The PDK used here is ASAP7 with modified .lib files: the timing, capacitance and power values were changed, while the .lef, .gds and wire RC files are unchanged. All results below are for the modified .lib, and differ from what the original PDK gives.

$ cat src/rtl/led_pattern_gen.sv
`default_nettype none
// ============================================================================
//  Module      : led_pattern_gen
//  Description : Prescaled LED / analyzer pattern source with a debounced
//                mode button (up, down, single-bit scan, hold).
//  Revision    : 1.0 - initial release
// ============================================================================
module led_pattern_gen #(
   parameter int CNT_W        = 8,
   parameter int PRESCALE     = 13_500_000,
   parameter int DEBOUNCE_CYC = 270_000
) (
   input  logic             sys_clk,
   input  logic             sys_rst,
   input  logic             btn_n,
   input  logic             en,
   output logic [CNT_W-1:0] counter,
   output logic             trig,
   output logic             tick,
   output logic [1:0]       mode,
   output logic             led_n
);

   localparam int PRE_W = (PRESCALE > 1) ? $clog2(PRESCALE) : 1;
   localparam int DB_W  = $clog2(DEBOUNCE_CYC + 1);

   localparam logic [PRE_W-1:0] C_PRE_LAST = PRE_W'(PRESCALE - 1);
   localparam logic [DB_W-1:0]  C_DB_LAST  = DB_W'(DEBOUNCE_CYC - 1);

   localparam logic [1:0] ST_UP   = 2'd0;
   localparam logic [1:0] ST_DOWN = 2'd1;
   localparam logic [1:0] ST_SCAN = 2'd2;
   localparam logic [1:0] ST_HOLD = 2'd3;

   localparam logic DIR_LEFT  = 1'b0;
   localparam logic DIR_RIGHT = 1'b1;

   logic [PRE_W-1:0] pre_q;
   logic             tick_q;
   logic             btn_meta_q;
   logic             btn_sync_q;
   logic             btn_acc_q;
   logic [DB_W-1:0]  db_q;
   logic [1:0]       state_q, state_d;
   logic [CNT_W-1:0] cnt_q, cnt_d;
   logic             dir_q, dir_d;
   logic             trig_q, trig_d;
   logic             led_n_q;

   logic             w_mismatch;
   logic             w_db_done;
   logic             w_btn_evt;

   // Prescaler: tick is a registered strobe one cycle after the last count
   always_ff @(posedge sys_clk) begin
      if (sys_rst) begin
         pre_q  <= '0;
         tick_q <= 1'b0;
      end else begin
         tick_q <= en && (pre_q == C_PRE_LAST);
         if (en) begin
            pre_q <= (pre_q == C_PRE_LAST) ? '0 : pre_q + PRE_W'(1);
         end
      end
   end

   assign w_mismatch = (btn_sync_q != btn_acc_q);
   assign w_db_done  = w_mismatch && (db_q == C_DB_LAST);
   assign w_btn_evt  = w_db_done && !btn_sync_q;

   always_ff @(posedge sys_clk) begin
      if (sys_rst) begin
         btn_meta_q <= 1'b1;
         btn_sync_q <= 1'b1;
         btn_acc_q  <= 1'b1;
         db_q       <= '0;
      end else begin
         btn_meta_q <= btn_n;
         btn_sync_q <= btn_meta_q;
         if (w_db_done) begin
            btn_acc_q <= btn_sync_q;
            db_q      <= '0;
         end else if (w_mismatch) begin
            db_q <= db_q + DB_W'(1);
         end else begin
            db_q <= '0;
         end
      end
   end

   always_ff @(posedge sys_clk) begin
      if (sys_rst) begin
         state_q <= ST_UP;
      end else begin
         state_q <= state_d;
      end
   end

   always_comb begin
      state_d = state_q;
      if (w_btn_evt) begin
         case (state_q)
            ST_UP:   state_d = ST_DOWN;
            ST_DOWN: state_d = ST_SCAN;
            ST_SCAN: state_d = ST_HOLD;
            default: state_d = ST_UP;
         endcase
      end
   end

   // A mode change takes priority over a coincident step, which is dropped
   always_comb begin
      cnt_d  = cnt_q;
      dir_d  = dir_q;
      trig_d = 1'b0;
      if (w_btn_evt) begin
         if (state_d == ST_SCAN) begin
            cnt_d = CNT_W'(1);
            dir_d = DIR_LEFT;
         end
      end else if (tick_q) begin
         case (state_q)
            ST_UP: begin
               cnt_d  = cnt_q + CNT_W'(1);
               trig_d = (cnt_d == '0);
            end
            ST_DOWN: begin
               cnt_d  = cnt_q - CNT_W'(1);
               trig_d = &cnt_d;
            end
            ST_SCAN: begin
               if (dir_q == DIR_LEFT) begin
                  cnt_d = cnt_q << 1;
                  if (cnt_d[CNT_W-1]) begin
                     dir_d = DIR_RIGHT;
                  end
               end else begin
                  cnt_d = cnt_q >> 1;
                  if (cnt_d == CNT_W'(1)) begin
                     dir_d  = DIR_LEFT;
                     trig_d = 1'b1;
                  end
               end
            end
            default: begin
               cnt_d = cnt_q;
            end
         endcase
      end
   end

   always_ff @(posedge sys_clk) begin
      if (sys_rst) begin
         cnt_q   <= '0;
         dir_q   <= DIR_LEFT;
         trig_q  <= 1'b0;
         led_n_q <= 1'b1;
      end else begin
         cnt_q   <= cnt_d;
         dir_q   <= dir_d;
         trig_q  <= trig_d;
         led_n_q <= ~cnt_d[CNT_W-1];
      end
   end

   assign counter = cnt_q;
   assign trig    = trig_q;
   assign tick    = tick_q;
   assign mode    = state_q;
   assign led_n   = led_n_q;

endmodule
`default_nettype wire

$ cat config.mk
export PLATFORM = asap7
export DESIGN_NAME = led_pattern_gen
export DESIGN_NICKNAME = d
export VERILOG_FILES = /design/src/rtl/led_pattern_gen.sv
export SDC_FILE = /design/constraint.sdc
export NUM_CORES = 1
export LEC_CHECK = 0
export BUFFER_PORTS_ARGS = -buffer_cell BUFx4_ASAP7_75t_R
export CORE_MARGIN = 2.5
export CORE_UTILIZATION = 35
export CORNER = WC
export DETAILED_ROUTE_END_ITERATION = 12
export HOLD_SLACK_MARGIN = 10.0
export SLEW_MARGIN = 20
export SYNTH_ARGS = -nofsm -noshare
export SYNTH_HDL_FRONTEND = slang
export SYNTH_SLANG_ARGS = --single-unit
export WC_NLDM_LIB_FILES = /design/modified/asap7sc7p5t_AO_RVT_SS_nldm_211120.lib /design/modified/asap7sc7p5t_INVBUF_RVT_SS_nldm_220122.lib /design/modified/asap7sc7p5t_OA_RVT_SS_nldm_211120.lib /design/modified/asap7sc7p5t_SIMPLE_RVT_SS_nldm_211120.lib /design/modified/asap7sc7p5t_SEQ_RVT_SS_nldm_220123.lib
$ cat constraint.sdc
# times in ps, capacitances in fF
create_clock -name sys_clk -period 660 [get_ports sys_clk]
set_input_delay 33 -clock sys_clk [delete_from_list [all_inputs] [get_ports sys_clk]]
set_output_delay 33 -clock sys_clk [all_outputs]
set_load 5 [all_outputs]
$ cat asap7_excerpts/config.mk
# From asap7/config.mk (excerpt)
# The design's config.mk overrides what is set with ?=.
export DONT_USE_CELLS          = *x1p*_ASAP7* *xp*_ASAP7*
export DONT_USE_CELLS          += SDF* ICG*
export PLACE_DENSITY ?= 0.60
export MIN_ROUTING_LAYER       ?= M2
export MIN_CLK_ROUTING_LAYER   ?= M4
export MAX_ROUTING_LAYER       ?= M7
$ cat asap7_excerpts/tech.lef
# From asap7/lef/asap7_tech_1x_201209.lef (excerpt)
LAYER M2
  TYPE ROUTING ;
  DIRECTION HORIZONTAL ;
  WIDTH 0.018 ;
  PITCH 0.045 0.036 ;
END M2
LAYER M3
  TYPE ROUTING ;
  DIRECTION VERTICAL ;
  PITCH 0.036 ;
  WIDTH 0.018 ;
END M3
LAYER M4
  TYPE ROUTING ;
  DIRECTION HORIZONTAL ;
  PITCH 0.048 ;
  WIDTH 0.024 ;
END M4
LAYER M5
  TYPE ROUTING ;
  DIRECTION VERTICAL ;
  PITCH 0.048 ;
  WIDTH 0.024 ;
END M5
LAYER M6
  TYPE ROUTING ;
  DIRECTION HORIZONTAL ;
  PITCH 0.064 ;
  WIDTH 0.032 ;
END M6
LAYER M7
  TYPE ROUTING ;
  DIRECTION VERTICAL ;
  PITCH 0.064 ;
  WIDTH 0.032 ;
  TYPE ROUTING ;
  DIRECTION VERTICAL ;
END M7
# From asap7/lef/asap7sc7p5t_28_R_1x_220121a.lef (excerpt)
SITE asap7sc7p5t
  CLASS CORE ;
  SIZE 0.054 BY 0.270 ;
END asap7sc7p5t
$ cat asap7_excerpts/setRC.tcl
# From asap7/setRC.tcl (excerpt)
# kohm/um and fF/um, for estimates until the routed wires are extracted.
set_layer_rc -layer M2 -resistance 4.62311E-02 -capacitance 1.84542E-01
set_layer_rc -layer M3 -resistance 3.63251E-02 -capacitance 1.53955E-01
set_layer_rc -layer M4 -resistance 2.03083E-02 -capacitance 1.89434E-01
set_layer_rc -layer M5 -resistance 1.93005E-02 -capacitance 1.71593E-01
set_layer_rc -layer M6 -resistance 1.18619E-02 -capacitance 1.76146E-01
set_layer_rc -layer M7 -resistance 1.25311E-02 -capacitance 1.47030E-01
set_wire_rc -signal -resistance 3.23151E-02 -capacitance 1.73323E-01
set_wire_rc -clock -resistance 5.13971E-02 -capacitance 1.44549E-01
$ cat asap7_excerpts/modified/cells.lib
/* modified .lib: these are not the original PDK's values */
/* Excerpt of the modified library that the flow read. Cells: for some kinds of gate, the type with
   the most total area after synthesis of the first run. Some cells of the worst setup path after
   layout of the first run are included. Delay tables are given for some arcs of that path, cut to
   the rows and columns near its slews and loads. Further tables are examples, with their first few
   index points only. Units and nominal conditions, the same in each file, are given once.
   Everything else is left out. */
/* /design/modified/asap7sc7p5t_AO_RVT_SS_nldm_211120.lib (modified) */
library (asap7sc7p5t_AO_RVT_SS_nldm_211120) {
  delay_model : table_lookup;
  capacitive_load_unit (1,ff);
  leakage_power_unit : "1pW";
  time_unit : "1ps";
  voltage_unit : "1V";
  nom_voltage : 0.63;
  lu_table_template (delay_template_7x7_x1) {
    variable_1 : input_net_transition;
    variable_2 : total_output_net_capacitance;
  }
  cell (AO21x1_ASAP7_75t_R) {
    area : 0.08748;
    leakage_power () {
      value : 1228.59;
    }
    pin (Y) {
      direction : output;
      function : "(A1 * A2) + (B)";
      max_capacitance : 46.08;
      timing () {
        related_pin : "A1";
        timing_sense : positive_unate;
        timing_type : combinational;
        cell_rise (delay_template_7x7_x1) {
          index_1 ("5, 10");
          index_2 ("0.72, 1.44");
          values ( \
            "39.9846, 48.493", \
            "42.0307, 50.5442" \
          );
        }
      }
    }
    pin (A1) {
      direction : input;
      capacitance : 0.411605;
    }
    pin (A2) {
      direction : input;
      capacitance : 0.422602;
    }
    pin (B) {
      direction : input;
      capacitance : 0.423313;
    }
  }
}
/* /design/modified/asap7sc7p5t_INVBUF_RVT_SS_nldm_220122.lib (modified) */
library (asap7sc7p5t_INVBUF_RVT_SS_nldm_211120) {
  lu_table_template (delay_template_7x7_x1) {
    variable_1 : input_net_transition;
    variable_2 : total_output_net_capacitance;
  }
  cell (BUFx2_ASAP7_75t_R) {
    area : 0.0729;
    pin (Y) {
      direction : output;
      function : "A";
      max_capacitance : 92.16;
      timing () {
        related_pin : "A";
        timing_sense : positive_unate;
        timing_type : combinational;
        cell_fall (delay_template_7x7_x1) {
          index_1 ("40, 80, 160");
          index_2 ("1.44, 2.88, 5.76");
          values ( \
            "70.7809, 79.0225, 92.9503", \
            "90.4224, 99.2103, 113.674", \
            "116.103, 125.832, 141.054" \
          );
        }
      }
    }
    pin (A) {
      direction : input;
      capacitance : 0.541955;
    }
  }
  cell (BUFx3_ASAP7_75t_R) {
    area : 0.08748;
    leakage_power () {
      value : 2630.83;
    }
    pin (Y) {
      direction : output;
      function : "A";
      max_capacitance : 92.16;
    }
    pin (A) {
      direction : input;
      capacitance : 0.628846;
    }
  }
  cell (BUFx4_ASAP7_75t_R) {
    area : 0.10206;
    pin (Y) {
      direction : output;
      function : "A";
      max_capacitance : 184.32;
      timing () {
        related_pin : "A";
        timing_sense : positive_unate;
        timing_type : combinational;
        cell_rise (delay_template_7x7_x1) {
          index_1 ("40, 80");
          index_2 ("2.88, 5.76");
          values ( \
            "82.41, 92.9259", \
            "105.86, 116.599" \
          );
        }
      }
    }
    pin (A) {
      direction : input;
      capacitance : 0.547182;
    }
  }
  cell (INVx1_ASAP7_75t_R) {
    area : 0.04374;
    leakage_power () {
      value : 544.512;
    }
    pin (Y) {
      direction : output;
      function : "!A";
      max_capacitance : 46.08;
      timing () {
        related_pin : "A";
        timing_sense : negative_unate;
        timing_type : combinational;
        cell_rise (delay_template_7x7_x1) {
          index_1 ("40, 80, 160");
          index_2 ("0.72, 1.44");
          values ( \
            "29.4448, 39.1663", \
            "39.0257, 52.5622", \
            "51.1149, 69.8771" \
          );
        }
      }
    }
    pin (A) {
      direction : input;
      capacitance : 0.509314;
    }
  }
}
/* /design/modified/asap7sc7p5t_OA_RVT_SS_nldm_211120.lib (modified) */
library (asap7sc7p5t_OA_RVT_SS_nldm_211120) {
  lu_table_template (delay_template_7x7_x1) {
    variable_1 : input_net_transition;
    variable_2 : total_output_net_capacitance;
  }
  cell (OAI21x1_ASAP7_75t_R) {
    area : 0.11664;
    leakage_power () {
      value : 1851.93;
    }
    pin (Y) {
      direction : output;
      function : "(!A1 * !A2) + (!B)";
      max_capacitance : 46.08;
      timing () {
        related_pin : "A1";
        timing_sense : negative_unate;
        timing_type : combinational;
        cell_rise (delay_template_7x7_x1) {
          index_1 ("5, 10, 20");
          index_2 ("0.72, 1.44, 2.88");
          values ( \
            "17.9834, 23.5481, 34.5065", \
            "19.6623, 25.2005, 36.2378", \
            "23.2626, 28.8148, 39.8723" \
          );
        }
      }
    }
    pin (A1) {
      direction : input;
      capacitance : 0.956263;
    }
    pin (A2) {
      direction : input;
      capacitance : 0.813161;
    }
    pin (B) {
      direction : input;
      capacitance : 1.08583;
    }
  }
}
/* /design/modified/asap7sc7p5t_SIMPLE_RVT_SS_nldm_211120.lib (modified) */
library (asap7sc7p5t_SIMPLE_RVT_SS_nldm_211120) {
  lu_table_template (delay_template_7x7_x1) {
    variable_1 : input_net_transition;
    variable_2 : total_output_net_capacitance;
  }
  power_lut_template (power_template_7x7_x1) {
    variable_1 : input_transition_time;
    variable_2 : total_output_net_capacitance;
  }
  cell (AND3x1_ASAP7_75t_R) {
    area : 0.08748;
    leakage_power () {
      value : 1553.03;
    }
    pin (Y) {
      direction : output;
      function : "(A * B * C)";
      max_capacitance : 46.08;
      timing () {
        related_pin : "A";
        timing_sense : positive_unate;
        timing_type : combinational;
        cell_rise (delay_template_7x7_x1) {
          index_1 ("5, 10, 20");
          index_2 ("0.72, 1.44");
          values ( \
            "36.8938, 43.6053", \
            "38.2864, 44.9584", \
            "41.4787, 48.1702" \
          );
        }
      }
      internal_power () {
        related_pin : "C";
        rise_power (power_template_7x7_x1) {
          index_1 ("5, 10, 20");
          index_2 ("0.72, 1.44");
          values ( \
            "0.0516934, 0.0536144", \
            "0.0504598, 0.052338", \
            "0.0487413, 0.0505007" \
          );
        }
      }
    }
    pin (A) {
      direction : input;
      capacitance : 0.570615;
    }
    pin (B) {
      direction : input;
      capacitance : 0.531578;
    }
    pin (C) {
      direction : input;
      capacitance : 0.530757;
    }
  }
  cell (NAND2x1_ASAP7_75t_R) {
    area : 0.08748;
    leakage_power () {
      value : 775.124;
    }
    pin (Y) {
      direction : output;
      function : "(!A) + (!B)";
      max_capacitance : 46.08;
      timing () {
        related_pin : "A";
        timing_sense : negative_unate;
        timing_type : combinational;
        cell_rise (delay_template_7x7_x1) {
          index_1 ("5, 10, 20");
          index_2 ("0.72, 1.44, 2.88");
          values ( \
            "21.5876, 28.4327, 41.8345", \
            "23.9588, 30.8627, 44.3201", \
            "29.0607, 35.9227, 49.3806" \
          );
        }
      }
      internal_power () {
        related_pin : "B";
        rise_power (power_template_7x7_x1) {
          index_1 ("5, 10, 20");
          index_2 ("0.72, 1.44");
          values ( \
            "0.120771, 0.124548", \
            "0.11581, 0.12054", \
            "0.111959, 0.11451" \
          );
        }
      }
    }
    pin (A) {
      direction : input;
      capacitance : 1.03589;
    }
    pin (B) {
      direction : input;
      capacitance : 1.03538;
    }
  }
  cell (NOR2x1_ASAP7_75t_R) {
    area : 0.08748;
    leakage_power () {
      value : 1014.4;
    }
    pin (Y) {
      direction : output;
      function : "(!A * !B)";
      max_capacitance : 46.08;
      timing () {
        related_pin : "A";
        timing_sense : negative_unate;
        timing_type : combinational;
        cell_rise (delay_template_7x7_x1) {
          index_1 ("5, 10, 20");
          index_2 ("0.72, 1.44");
          values ( \
            "17.8492, 23.8013", \
            "19.9383, 25.9346", \
            "23.5548, 29.5959" \
          );
        }
      }
    }
    pin (A) {
      direction : input;
      capacitance : 0.742762;
    }
    pin (B) {
      direction : input;
      capacitance : 0.754967;
    }
  }
  cell (OR4x1_ASAP7_75t_R) {
    area : 0.10206;
    leakage_power () {
      value : 970.973;
    }
    pin (Y) {
      direction : output;
      function : "(A) + (B) + (C) + (D)";
      max_capacitance : 46.08;
      timing () {
        related_pin : "A";
        timing_sense : positive_unate;
        timing_type : combinational;
        cell_rise (delay_template_7x7_x1) {
          index_1 ("5, 10");
          index_2 ("0.72, 1.44, 2.88");
          values ( \
            "18.1732, 22.7736, 31.5868", \
            "19.9398, 24.541, 33.4023" \
          );
        }
      }
    }
    pin (A) {
      direction : input;
      capacitance : 0.504129;
    }
    pin (B) {
      direction : input;
      capacitance : 0.463991;
    }
    pin (C) {
      direction : input;
      capacitance : 0.460326;
    }
    pin (D) {
      direction : input;
      capacitance : 0.477701;
    }
  }
  cell (XNOR2x2_ASAP7_75t_R) {
    area : 0.16038;
    leakage_power () {
      value : 4263.95;
    }
    pin (Y) {
      direction : output;
      function : "(A * B) + (!A * !B)";
      max_capacitance : 92.16;
      timing () {
        related_pin : "A";
        timing_sense : positive_unate;
        timing_type : combinational;
        when : "B";
        cell_rise (delay_template_7x7_x1) {
          index_1 ("5, 10");
          index_2 ("1.44, 2.88, 5.76");
          values ( \
            "33.5149, 39.7001, 50.3871", \
            "34.9058, 41.0932, 51.7812" \
          );
        }
      }
    }
    pin (A) {
      direction : input;
      capacitance : 0.938279;
    }
    pin (B) {
      direction : input;
      capacitance : 0.893143;
    }
  }
}
/* /design/modified/asap7sc7p5t_SEQ_RVT_SS_nldm_220123.lib (modified) */
library (asap7sc7p5t_SEQ_RVT_SS_nldm_220123) {
  lu_table_template (delay_template_7x7) {
    variable_1 : input_net_transition;
    variable_2 : total_output_net_capacitance;
  }
  power_lut_template (passive_power_template_7x1) {
    variable_1 : input_transition_time;
  }
  cell (DFFHQNx1_ASAP7_75t_R) {
    area : 0.2916;
    leakage_power () {
      value : 2361.18;
    }
    pin (QN) {
      direction : output;
      function : "IQN";
      max_capacitance : 46.08;
      timing () {
        related_pin : "CLK";
        timing_sense : non_unate;
        timing_type : rising_edge;
        cell_fall (delay_template_7x7) {
          index_1 ("20, 40, 80");
          index_2 ("1.44, 2.88, 5.76");
          values ( \
            "122.365, 141.725, 169.923", \
            "132.47, 151.835, 180.038", \
            "148.203, 167.56, 195.76" \
          );
        }
      }
    }
    pin (CLK) {
      direction : input;
      capacitance : 0.433239;
      internal_power () {
        when : "(!D * !QN)";
        fall_power (passive_power_template_7x1) {
          index_1 ("5, 10, 20");
          values ( \
            "0.324937, 0.323423, 0.320473" \
          );
        }
      }
    }
    pin (D) {
      direction : input;
      capacitance : 0.508984;
    }
    ff (IQN,IQNN) {
      clocked_on : "CLK";
      next_state : "!D";
    }
  }
}
(results with the modified .lib)
# [Cells and area after synthesis of the first run, for the excerpt's cell types]
[synth_cells_by_type] lib_cell="DFFHQNx1" count=60 area_um2=17.496
[synth_cells_by_type] lib_cell="AND3x1" count=37 area_um2=3.237
[synth_cells_by_type] lib_cell="NAND2x1" count=33 area_um2=2.887
[synth_cells_by_type] lib_cell="OR4x1" count=20 area_um2=2.041
[synth_cells_by_type] lib_cell="XNOR2x2" count=12 area_um2=1.925
[synth_cells_by_type] lib_cell="NOR2x1" count=14 area_um2=1.225
[synth_cells_by_type] lib_cell="INVx1" count=23 area_um2=1.006
[synth_cells_by_type] lib_cell="AO21x1" count=11 area_um2=0.962
[synth_cells_by_type] lib_cell="OAI21x1" count=7 area_um2=0.816
[synth_cells_by_type] lib_cell="BUFx3" count=8 area_um2=0.700
[synth_cells_by_type] lib_cell="BUFx2" count=5 area_um2=0.364
[synth_cells_by_type] lib_cell="other types (29)" count=127 area_um2=14.070
[synth_cells_by_type] lib_cell="total" count=357 area_um2=46.729

# [Cell delays on the worst setup path of the routed design of the first run]
# Loads are pin plus wire capacitance. Wire resistance can move a delay away from a plain table lookup.
[layout_launch] kind="reg2out" launch_clock_arrival_ps=173.5
[layout_arcs] lib_cell="DFFHQNx1" pins="CLK -> QN" edges="rise -> fall" input_wire_delay_ps=0.0 in_slew_ps=57.9 fanout=5 load_fF=3.90 cell_delay_ps=168.7 out_arrival_ps=342.2
[layout_arcs] lib_cell="BUFx2" pins="A -> Y" edges="fall -> fall" input_wire_delay_ps=0.2 in_slew_ps=98.1 fanout=4 load_fF=2.75 cell_delay_ps=104.2 out_arrival_ps=446.6
[layout_arcs] lib_cell="INVx1" pins="A -> Y" edges="fall -> rise" input_wire_delay_ps=0.5 in_slew_ps=43.6 fanout=2 load_fF=1.39 cell_delay_ps=39.7 out_arrival_ps=486.7
[layout_arcs] lib_cell="BUFx4" pins="A -> Y" edges="rise -> rise" input_wire_delay_ps=0.1 in_slew_ps=46.1 fanout=1 load_fF=5.29 cell_delay_ps=94.5 out_arrival_ps=581.4
[layout_capture] arrival_time_ps=582.2 required_time_ps=627.0 path_slack_ps=44.8

(results with the modified .lib)
==> impl_metrics.py, run 1 <==
metrics = {
    "worst_setup_path": {
        "critPathSlowestCell": "DFFHQNx1",
        "r2r_slack_ps": 48,
        "critPathLaunchType": "register",
        "critPathTopFamily": "buffers and inverters",
        "r2r_end": "db_q[18]",
        "critPathBufInv": 3,
        "worst_ep_arrival_time_ps": 582,
        "cp_slowest_stage_delay_ps": 169,
        "end_kind": "primary output",
        "path_cells": "BUFx2, INVx1, BUFx4",
        "reg2reg_depth": 6,
        "required_ps": 627,
        "crit_type": "register to primary output",
        "r2r_start": "db_q[2]",
        "crit_fanout": 5,
    },
    "yosys": {
        "synth_comb_area_leader": "simple AND/OR/NAND/NOR gates",
        "syn_inst": 357,
        "avgSynthCellArea_um2": 0.131,
        "ys_top_cells_by_area": "DFFHQNx1 (37%), AND3x1 (6.9%), NAND2x1 (6.2%), OR4x1 (4.4%), AND2x2 (4.1%)",
        "ys_seq_area_share_pct": 37.4,
        "yosysMostFrequentCell": "DFFHQNx1",
        "synthArstFlopShare_pct": 0,
        "syn_nets": 361,
        "synth_xor_area_share_pct": 7.89,
        "synth_compound_area_share_pct": 10.7,
        "yosysUniqueCellTypes": 40,
        "synthFlopType": "DFFHQNx1",
        "syn-cell-area_um2": 46.7,
        "ys_top_cells_by_count": "DFFHQNx1 (60), AND3x1 (37), NAND2x1 (33)",
        "yosysTopAreaCell": "DFFHQNx1",
        "ys_warn_count": 1,
        "synth-seq-cells": 60,
        "synthAdderAreaFrac_pct": 0,
        "synth_top_area_share_pct": 37.4,
        "synth-simple-area-share_pct": 37.8,
    },
    "sta": {
        "timing.hold.ws_ps": 21.1,
        "final.setup.worst_slack_ps": 44.8,
        "max_freq_mhz": 1630,
        "clock-skew-final_ps": 10.3,
        "fin_tns_setup_ps": 0,
        "period_share_pct": 93.2,
        "slew_headroom_pct": 36.0,
        "rsz0062_at_grt": "false",
        "finalHoldViolations": 0,
        "final_max_slew_viol_count": 0,
        "min_period_ps": 615,
        "worstMarginPinSlew_ps": 205,
        "setup_viol": 0,
    },
    "global_route": {
        "grt_usage_pct": 3.58,
        "grt_pass1_vias": 2876,
        "grt_first_pass_wirelength_um": 1320,
        "grt_max_degree": 15,
        "gr-total-overflow": 0,
    },
    "die": {
        "die_w_um": 16.6,
        "dieArea_um2": 274,
        "rows": 42,
        "core-area_um2": 130,
        "start_util_pct": 35.8,
        "pin_count": 17,
        "die_y_um": 16.6,
    },
    "placement": {
        "post-place-ws_ps": 60.5,
        "port_buffers": 16,
        "dpl.hpwl_um": 603,
        "placedCellCount": 454,
        "place_congestion": 0.506,
    },
    "detailed_routing": {
        "ant_nets": 0,
        "wl_m3_um": 372,
        "vias_per_cell": 6.56,
        "initialDrtViolationCount": 24,
        "dr.pass1.iters": 2,
        "wl_m2_um": 373,
        "wl_per_cell_um": 1.69,
        "drc": 0,
        "route.m4.wl_um": 49,
        "totalWireLength_um": 810,
        "vias": 3143,
    },
    "layout": {
        "syn_to_final_growth_pct": 13.1,
        "drive_gt1_share_pct": 33.9,
        "fin_nets": 394,
        "fin_cells": 479,
        "diodes": 0,
    },
    "run_status": {
        "status": "finished, final reports clean",
    },
    "power_and_ir_drop": {
        "power_leakage_nw": 675,
        "peakVddDrop_mv": 0.874,
        "powerDensity_nw_per_um2": 2420,
        "total_power_mw": 0.128,
    },
    "clock_tree": {
        "clk_pin_slew_worst_paths_ps": 59,
        "cts_tree": "done",
        "cts_buffers": 9,
        "htreeDepth": 3,
        "ctsResizeCount": 0,
        "numClockSinks": 60,
        "root_buffer": "BUFx4",
        "insertion_delay_ps": 174,
        "cts_buffer_depth": 2,
    },
    "min_path": {
        "hold_depth": 5,
        "min_to": "pre_q[1]",
        "hold_path.class": "primary input to register",
        "min_from": "en",
    },
    "run": {
        "cap_violations": 0,
    },
}
through the flow:
stage,utilization [%],area [um2]
finish,40.5,52.9
global route,40.5,52.9
CTS,40.5,52.8
detailed placement,38.5,50.3
global placement,38.4,50.1
floorplan,-,46.7
cell usage in the layout, fill, tap and decap left out, drive strengths merged:
cell type and count:
DFFHQN 60, BUF 51, AND3 38, NAND2 34
INV 30, AND2 22, OR3 22, OR4 21
OR2 15, NOR2 15, XNOR2 12, AO21 12
XOR2 11, OR5 9, OAI21 7, AND4 6
OA211 5, AOI22 5, AO32 4, AND5 3
OA21 3, NOR3 2, OAI22 2, AOI21 2
AOI221 1, OA22 1, NAND3 1, AOI211 1
logic make-up after synthesis:
logic type                count (synthesis)
AOI/OAI and AO/OA                        43
xor gates and xnor gates                 23
buffers and inverters                    43
DFF                                      60
and+or+nand+nor                         188
per-layer routing:
metal / vias up / share of wire, % / track usage (%)
M7: - / 0 / 0
M6: 0 / 0 / 0
M5: 0 / 1.9 / 1.17
M4: 12 / 6.0 / 1.12
M3: 127 / 46 / 6.53
M2: 1687 / 46 / 8.56
M1: 1317 / - / -
worst max path at each step:
| stage | from | to | slack, ps | depth (start not counted) |
|---|---|---|---|---|
| after floorplan | counter[2] | counter[6] | 50 | 8 |
| after global placement | db_q[2] | db_q[18] | 65 | 6 |
| after detailed placement | db_q[2] | db_q[18] | 60 | 6 |
| after CTS | counter[1] | counter[1] | 22 | 3 |
| after global routing | counter[3] | counter[3] | 14 | 3 |
| final | counter[3] | counter[3] | 45 | 3 |
layout make-up:
class | count | area [um2]
Fill cell | 646 | 77.6
Multi-Input combinational cell | 254 | 26.4
Sequential cell | 60 | 17.5
Timing Repair Buffer | 39 | 3.37
Tap cell | 84 | 2.45
Clock buffer | 12 | 1.56
Inverter | 26 | 1.22
Clock inverter | 4 | 0.365
state kept, by name, summed over array words and instances, names as in the netlist:
| register | count |
|---|---|
| db_q | 19 |
| dir_q | 1 |
| mode | 2 |
| pre_q | 24 |
| btn_sync_q | 1 |
| btn_acc_q | 1 |
| btn_meta_q | 1 |
| counter | 8 |
| led_n | 1 |
| tick | 1 |
| trig | 1 |
worst reg2reg max path, stage by stage (launching register included):
cell	delay, ps
DFFHQNx1	165
OR5x1	92
OR4x1	78
OR5x1	94
OR4x1	68
XOR2x2	56
AND2x2	32
where the power goes:
group          leakage, nW  internal [mW]  switching [mW]
Sequential             115         0.0609        0.000494
Combinational          529        0.00159         0.00200
Clock                 30.7         0.0299          0.0326
timing repair:
item	4_1_cts	5_1_grt
hold endpoints to repair	22	0
hold buffers	8	0
setup buffers	0	1
endpoints found under the setup margin	0	1
No activity file was read; power rests on OpenSTA's default activity.
==> run 2: changes to the inputs <==
Settings changed: GPL_TIMING_DRIVEN from default to 0.
(results with the modified .lib)
==> run 2 against run 1 <==
Against the previous run: total power up 2.2%; sequential power about the same; via count up 0.92%; sequential share of layout area down 0.65 points; die area unchanged; critical path depth up 4; maximum frequency down 3.4%; count of clock-buffer cells in the layout up 2; global-route usage about the same; register-to-register slack worse by 25 ps; final cell count up 1.0%; highest routed layer unchanged.
==> impl_metrics.py, run 2 (synthesized netlist as in run 1, its figures left out) <==
metrics = {
    "die": {
        "pin_count": 17,
        "die_w_um": 16.6,
        "die_y_um": 16.6,
        "core-area_um2": 130,
        "start_util_pct": 35.8,
        "rows": 42,
        "dieArea_um2": 274,
    },
    "global_route": {
        "grt_usage_pct": 3.57,
        "grt_pass1_vias": 2885,
        "grt_max_degree": 11,
        "gr-total-overflow": 0,
        "grt_first_pass_wirelength_um": 1330,
    },
    "detailed_routing": {
        "initialDrtViolationCount": 79,
        "wl_per_cell_um": 1.67,
        "drc": 0,
        "dr.pass1.iters": 3,
        "wl_m3_um": 367,
        "route.m4.wl_um": 45,
        "wl_m2_um": 375,
        "totalWireLength_um": 806,
        "vias_per_cell": 6.55,
        "vias": 3172,
        "ant_nets": 0,
    },
    "worst_setup_path": {
        "worst_ep_arrival_time_ps": 781,
        "end_kind": "register",
        "crit_top_cell": "OR4x1",
        "critPathBufInv": 1,
        "critPathTopFamily": "simple AND/OR/NAND/NOR gates",
        "required_ps": 804,
        "crit_fanout": 5,
        "crit_type": "register to register",
        "critPathSlowestCell": "DFFHQNx1",
        "path_cells": "BUFx3, OR4x1, OR4x1, OR5x1, OR4x1, XOR2x2, AND2x2",
        "cp_slowest_stage_delay_ps": 160,
        "critPathLaunchType": "register",
    },
    "clock_tree": {
        "numClockSinks": 60,
        "clk_pin_slew_worst_paths_ps": 55,
        "insertion_delay_ps": 173,
        "cts_buffers": 9,
        "cts_buffer_depth": 2,
        "cts_tree": "done",
        "htreeDepth": 3,
        "root_buffer": "BUFx4",
    },
    "power_and_ir_drop": {
        "power_leakage_nw": 707,
        "peakVddDrop_mv": 0.725,
        "total_power_mw": 0.131,
        "powerDensity_nw_per_um2": 2430,
    },
    "layout": {
        "final_common_cell": "DFFHQNx1",
        "drive_gt1_share_pct": 34.8,
        "fin_nets": 399,
        "regMostFlops": "pre_q",
        "final_cell_mix": "DFFHQNx1 (60), AND3x1 (37), NAND2x1 (33)",
        "fin_cells": 484,
        "largest_reg_flops": 24,
        "diodes": 0,
        "syn_to_final_growth_pct": 15.4,
    },
    "sta": {
        "setup_viol": 0,
        "finalHoldViolations": 0,
        "worstMarginPinSlew_ps": 167,
        "rsz0062_at_grt": "false",
        "period_share_pct": 96.5,
        "final_max_slew_viol_count": 0,
        "fin_tns_setup_ps": 0,
        "min_period_ps": 637,
        "max_freq_mhz": 1570,
        "clock-skew-final_ps": 11.7,
        "slew_headroom_pct": 47.7,
    },
    "run": {
        "cap_violations": 0,
    },
    "placement": {
        "place_congestion": 0.501,
        "port_buffers": 16,
        "dpl.hpwl_um": 587,
        "placedCellCount": 457,
    },
    "run_status": {
        "status": "finished, final reports clean",
    },
    "min_path": {
        "hold_path.class": "primary input to register",
    },
}
==> run 2: changes by cell type in the layout (fill, tap and decap cells not counted), sizes merged <==
cell	before	now
INV	30	28
BUF	51	58
==> run 2: timing repair <==
item,in CTS,in global routing
setup buffers,0,4
setup endpoints to repair,0,10
resized for setup,0,4
hold buffers,6,1
hold endpoints to repair,16,1
==> run 2: path summary, 6_finish.rpt <==
| kind | startpoint | to | slack, ps | cells after the start |
|---|---|---|---|---|
| setup / recovery | db_q[6] | db_q[18] | 23 | 7 |
| hold / removal | en | pre_q[1] | 23 | 5 |
| setup reg to reg | db_q[6] | db_q[18] | 23 | 7 |
| hold reg to reg | btn_meta_q | btn_sync_q | 97 | 1 |
==> run 2: area by class of cell <==
class                      instances  area, um2
tap                               84       2.45
buffer                            17       1.71
inverter                          26       1.22
multi-input combinational        254       26.5
sequential                        60       17.5
timing repair buffer              27       2.45
clock buffer                      14       1.94
clock inverter                     2      0.131
fill                             677       76.5
==> run 2: per-layer routing <==
metal,track usage (%),part of all wire (%),vias up
M1,-,-,1326
M4,0.885,5.6,13
M5,1.35,2.1,0
M7,0,0,-
M3,6.41,46,113
M2,8.74,47,1720
M6,0,0,0
==> run 2: metrics by stage <==
| stage | setup slack [ps] | area [um2] | util [%] | hold WS, ps |
|---|---|---|---|---|
| final | 22.9 | 53.9 | 41.3 | 23.2 |
| after global routing | 2.40 | 53.9 | 41.3 | 13.2 |
| after CTS | 10.2 | 53.3 | 40.9 | 15.6 |
| after detailed placement | 23.3 | 50.8 | 39.0 | 107 |
| after global placement | 25.5 | 50.8 | 39.0 | 107 |
| after floorplan | 49.7 | 46.7 | - | 40.8 |
==> run 2: worst register-to-register path: stages (launching register included) <==
cell and delay (ps):
DFFHQNx1 160, BUFx3 84, OR4x1 49, OR4x1 75, OR5x1 84, OR4x1 69
XOR2x2 57, AND2x2 32
==> run 2: power breakdown <==
group	total [mW]	switching, mW	internal, mW	leakage, nW
sequential	0.0615	0.000512	0.0609	115
combinational	0.00429	0.00204	0.00169	557
clock	0.0652	0.0303	0.0349	34.5
total	0.131	0.0328	0.0975	707
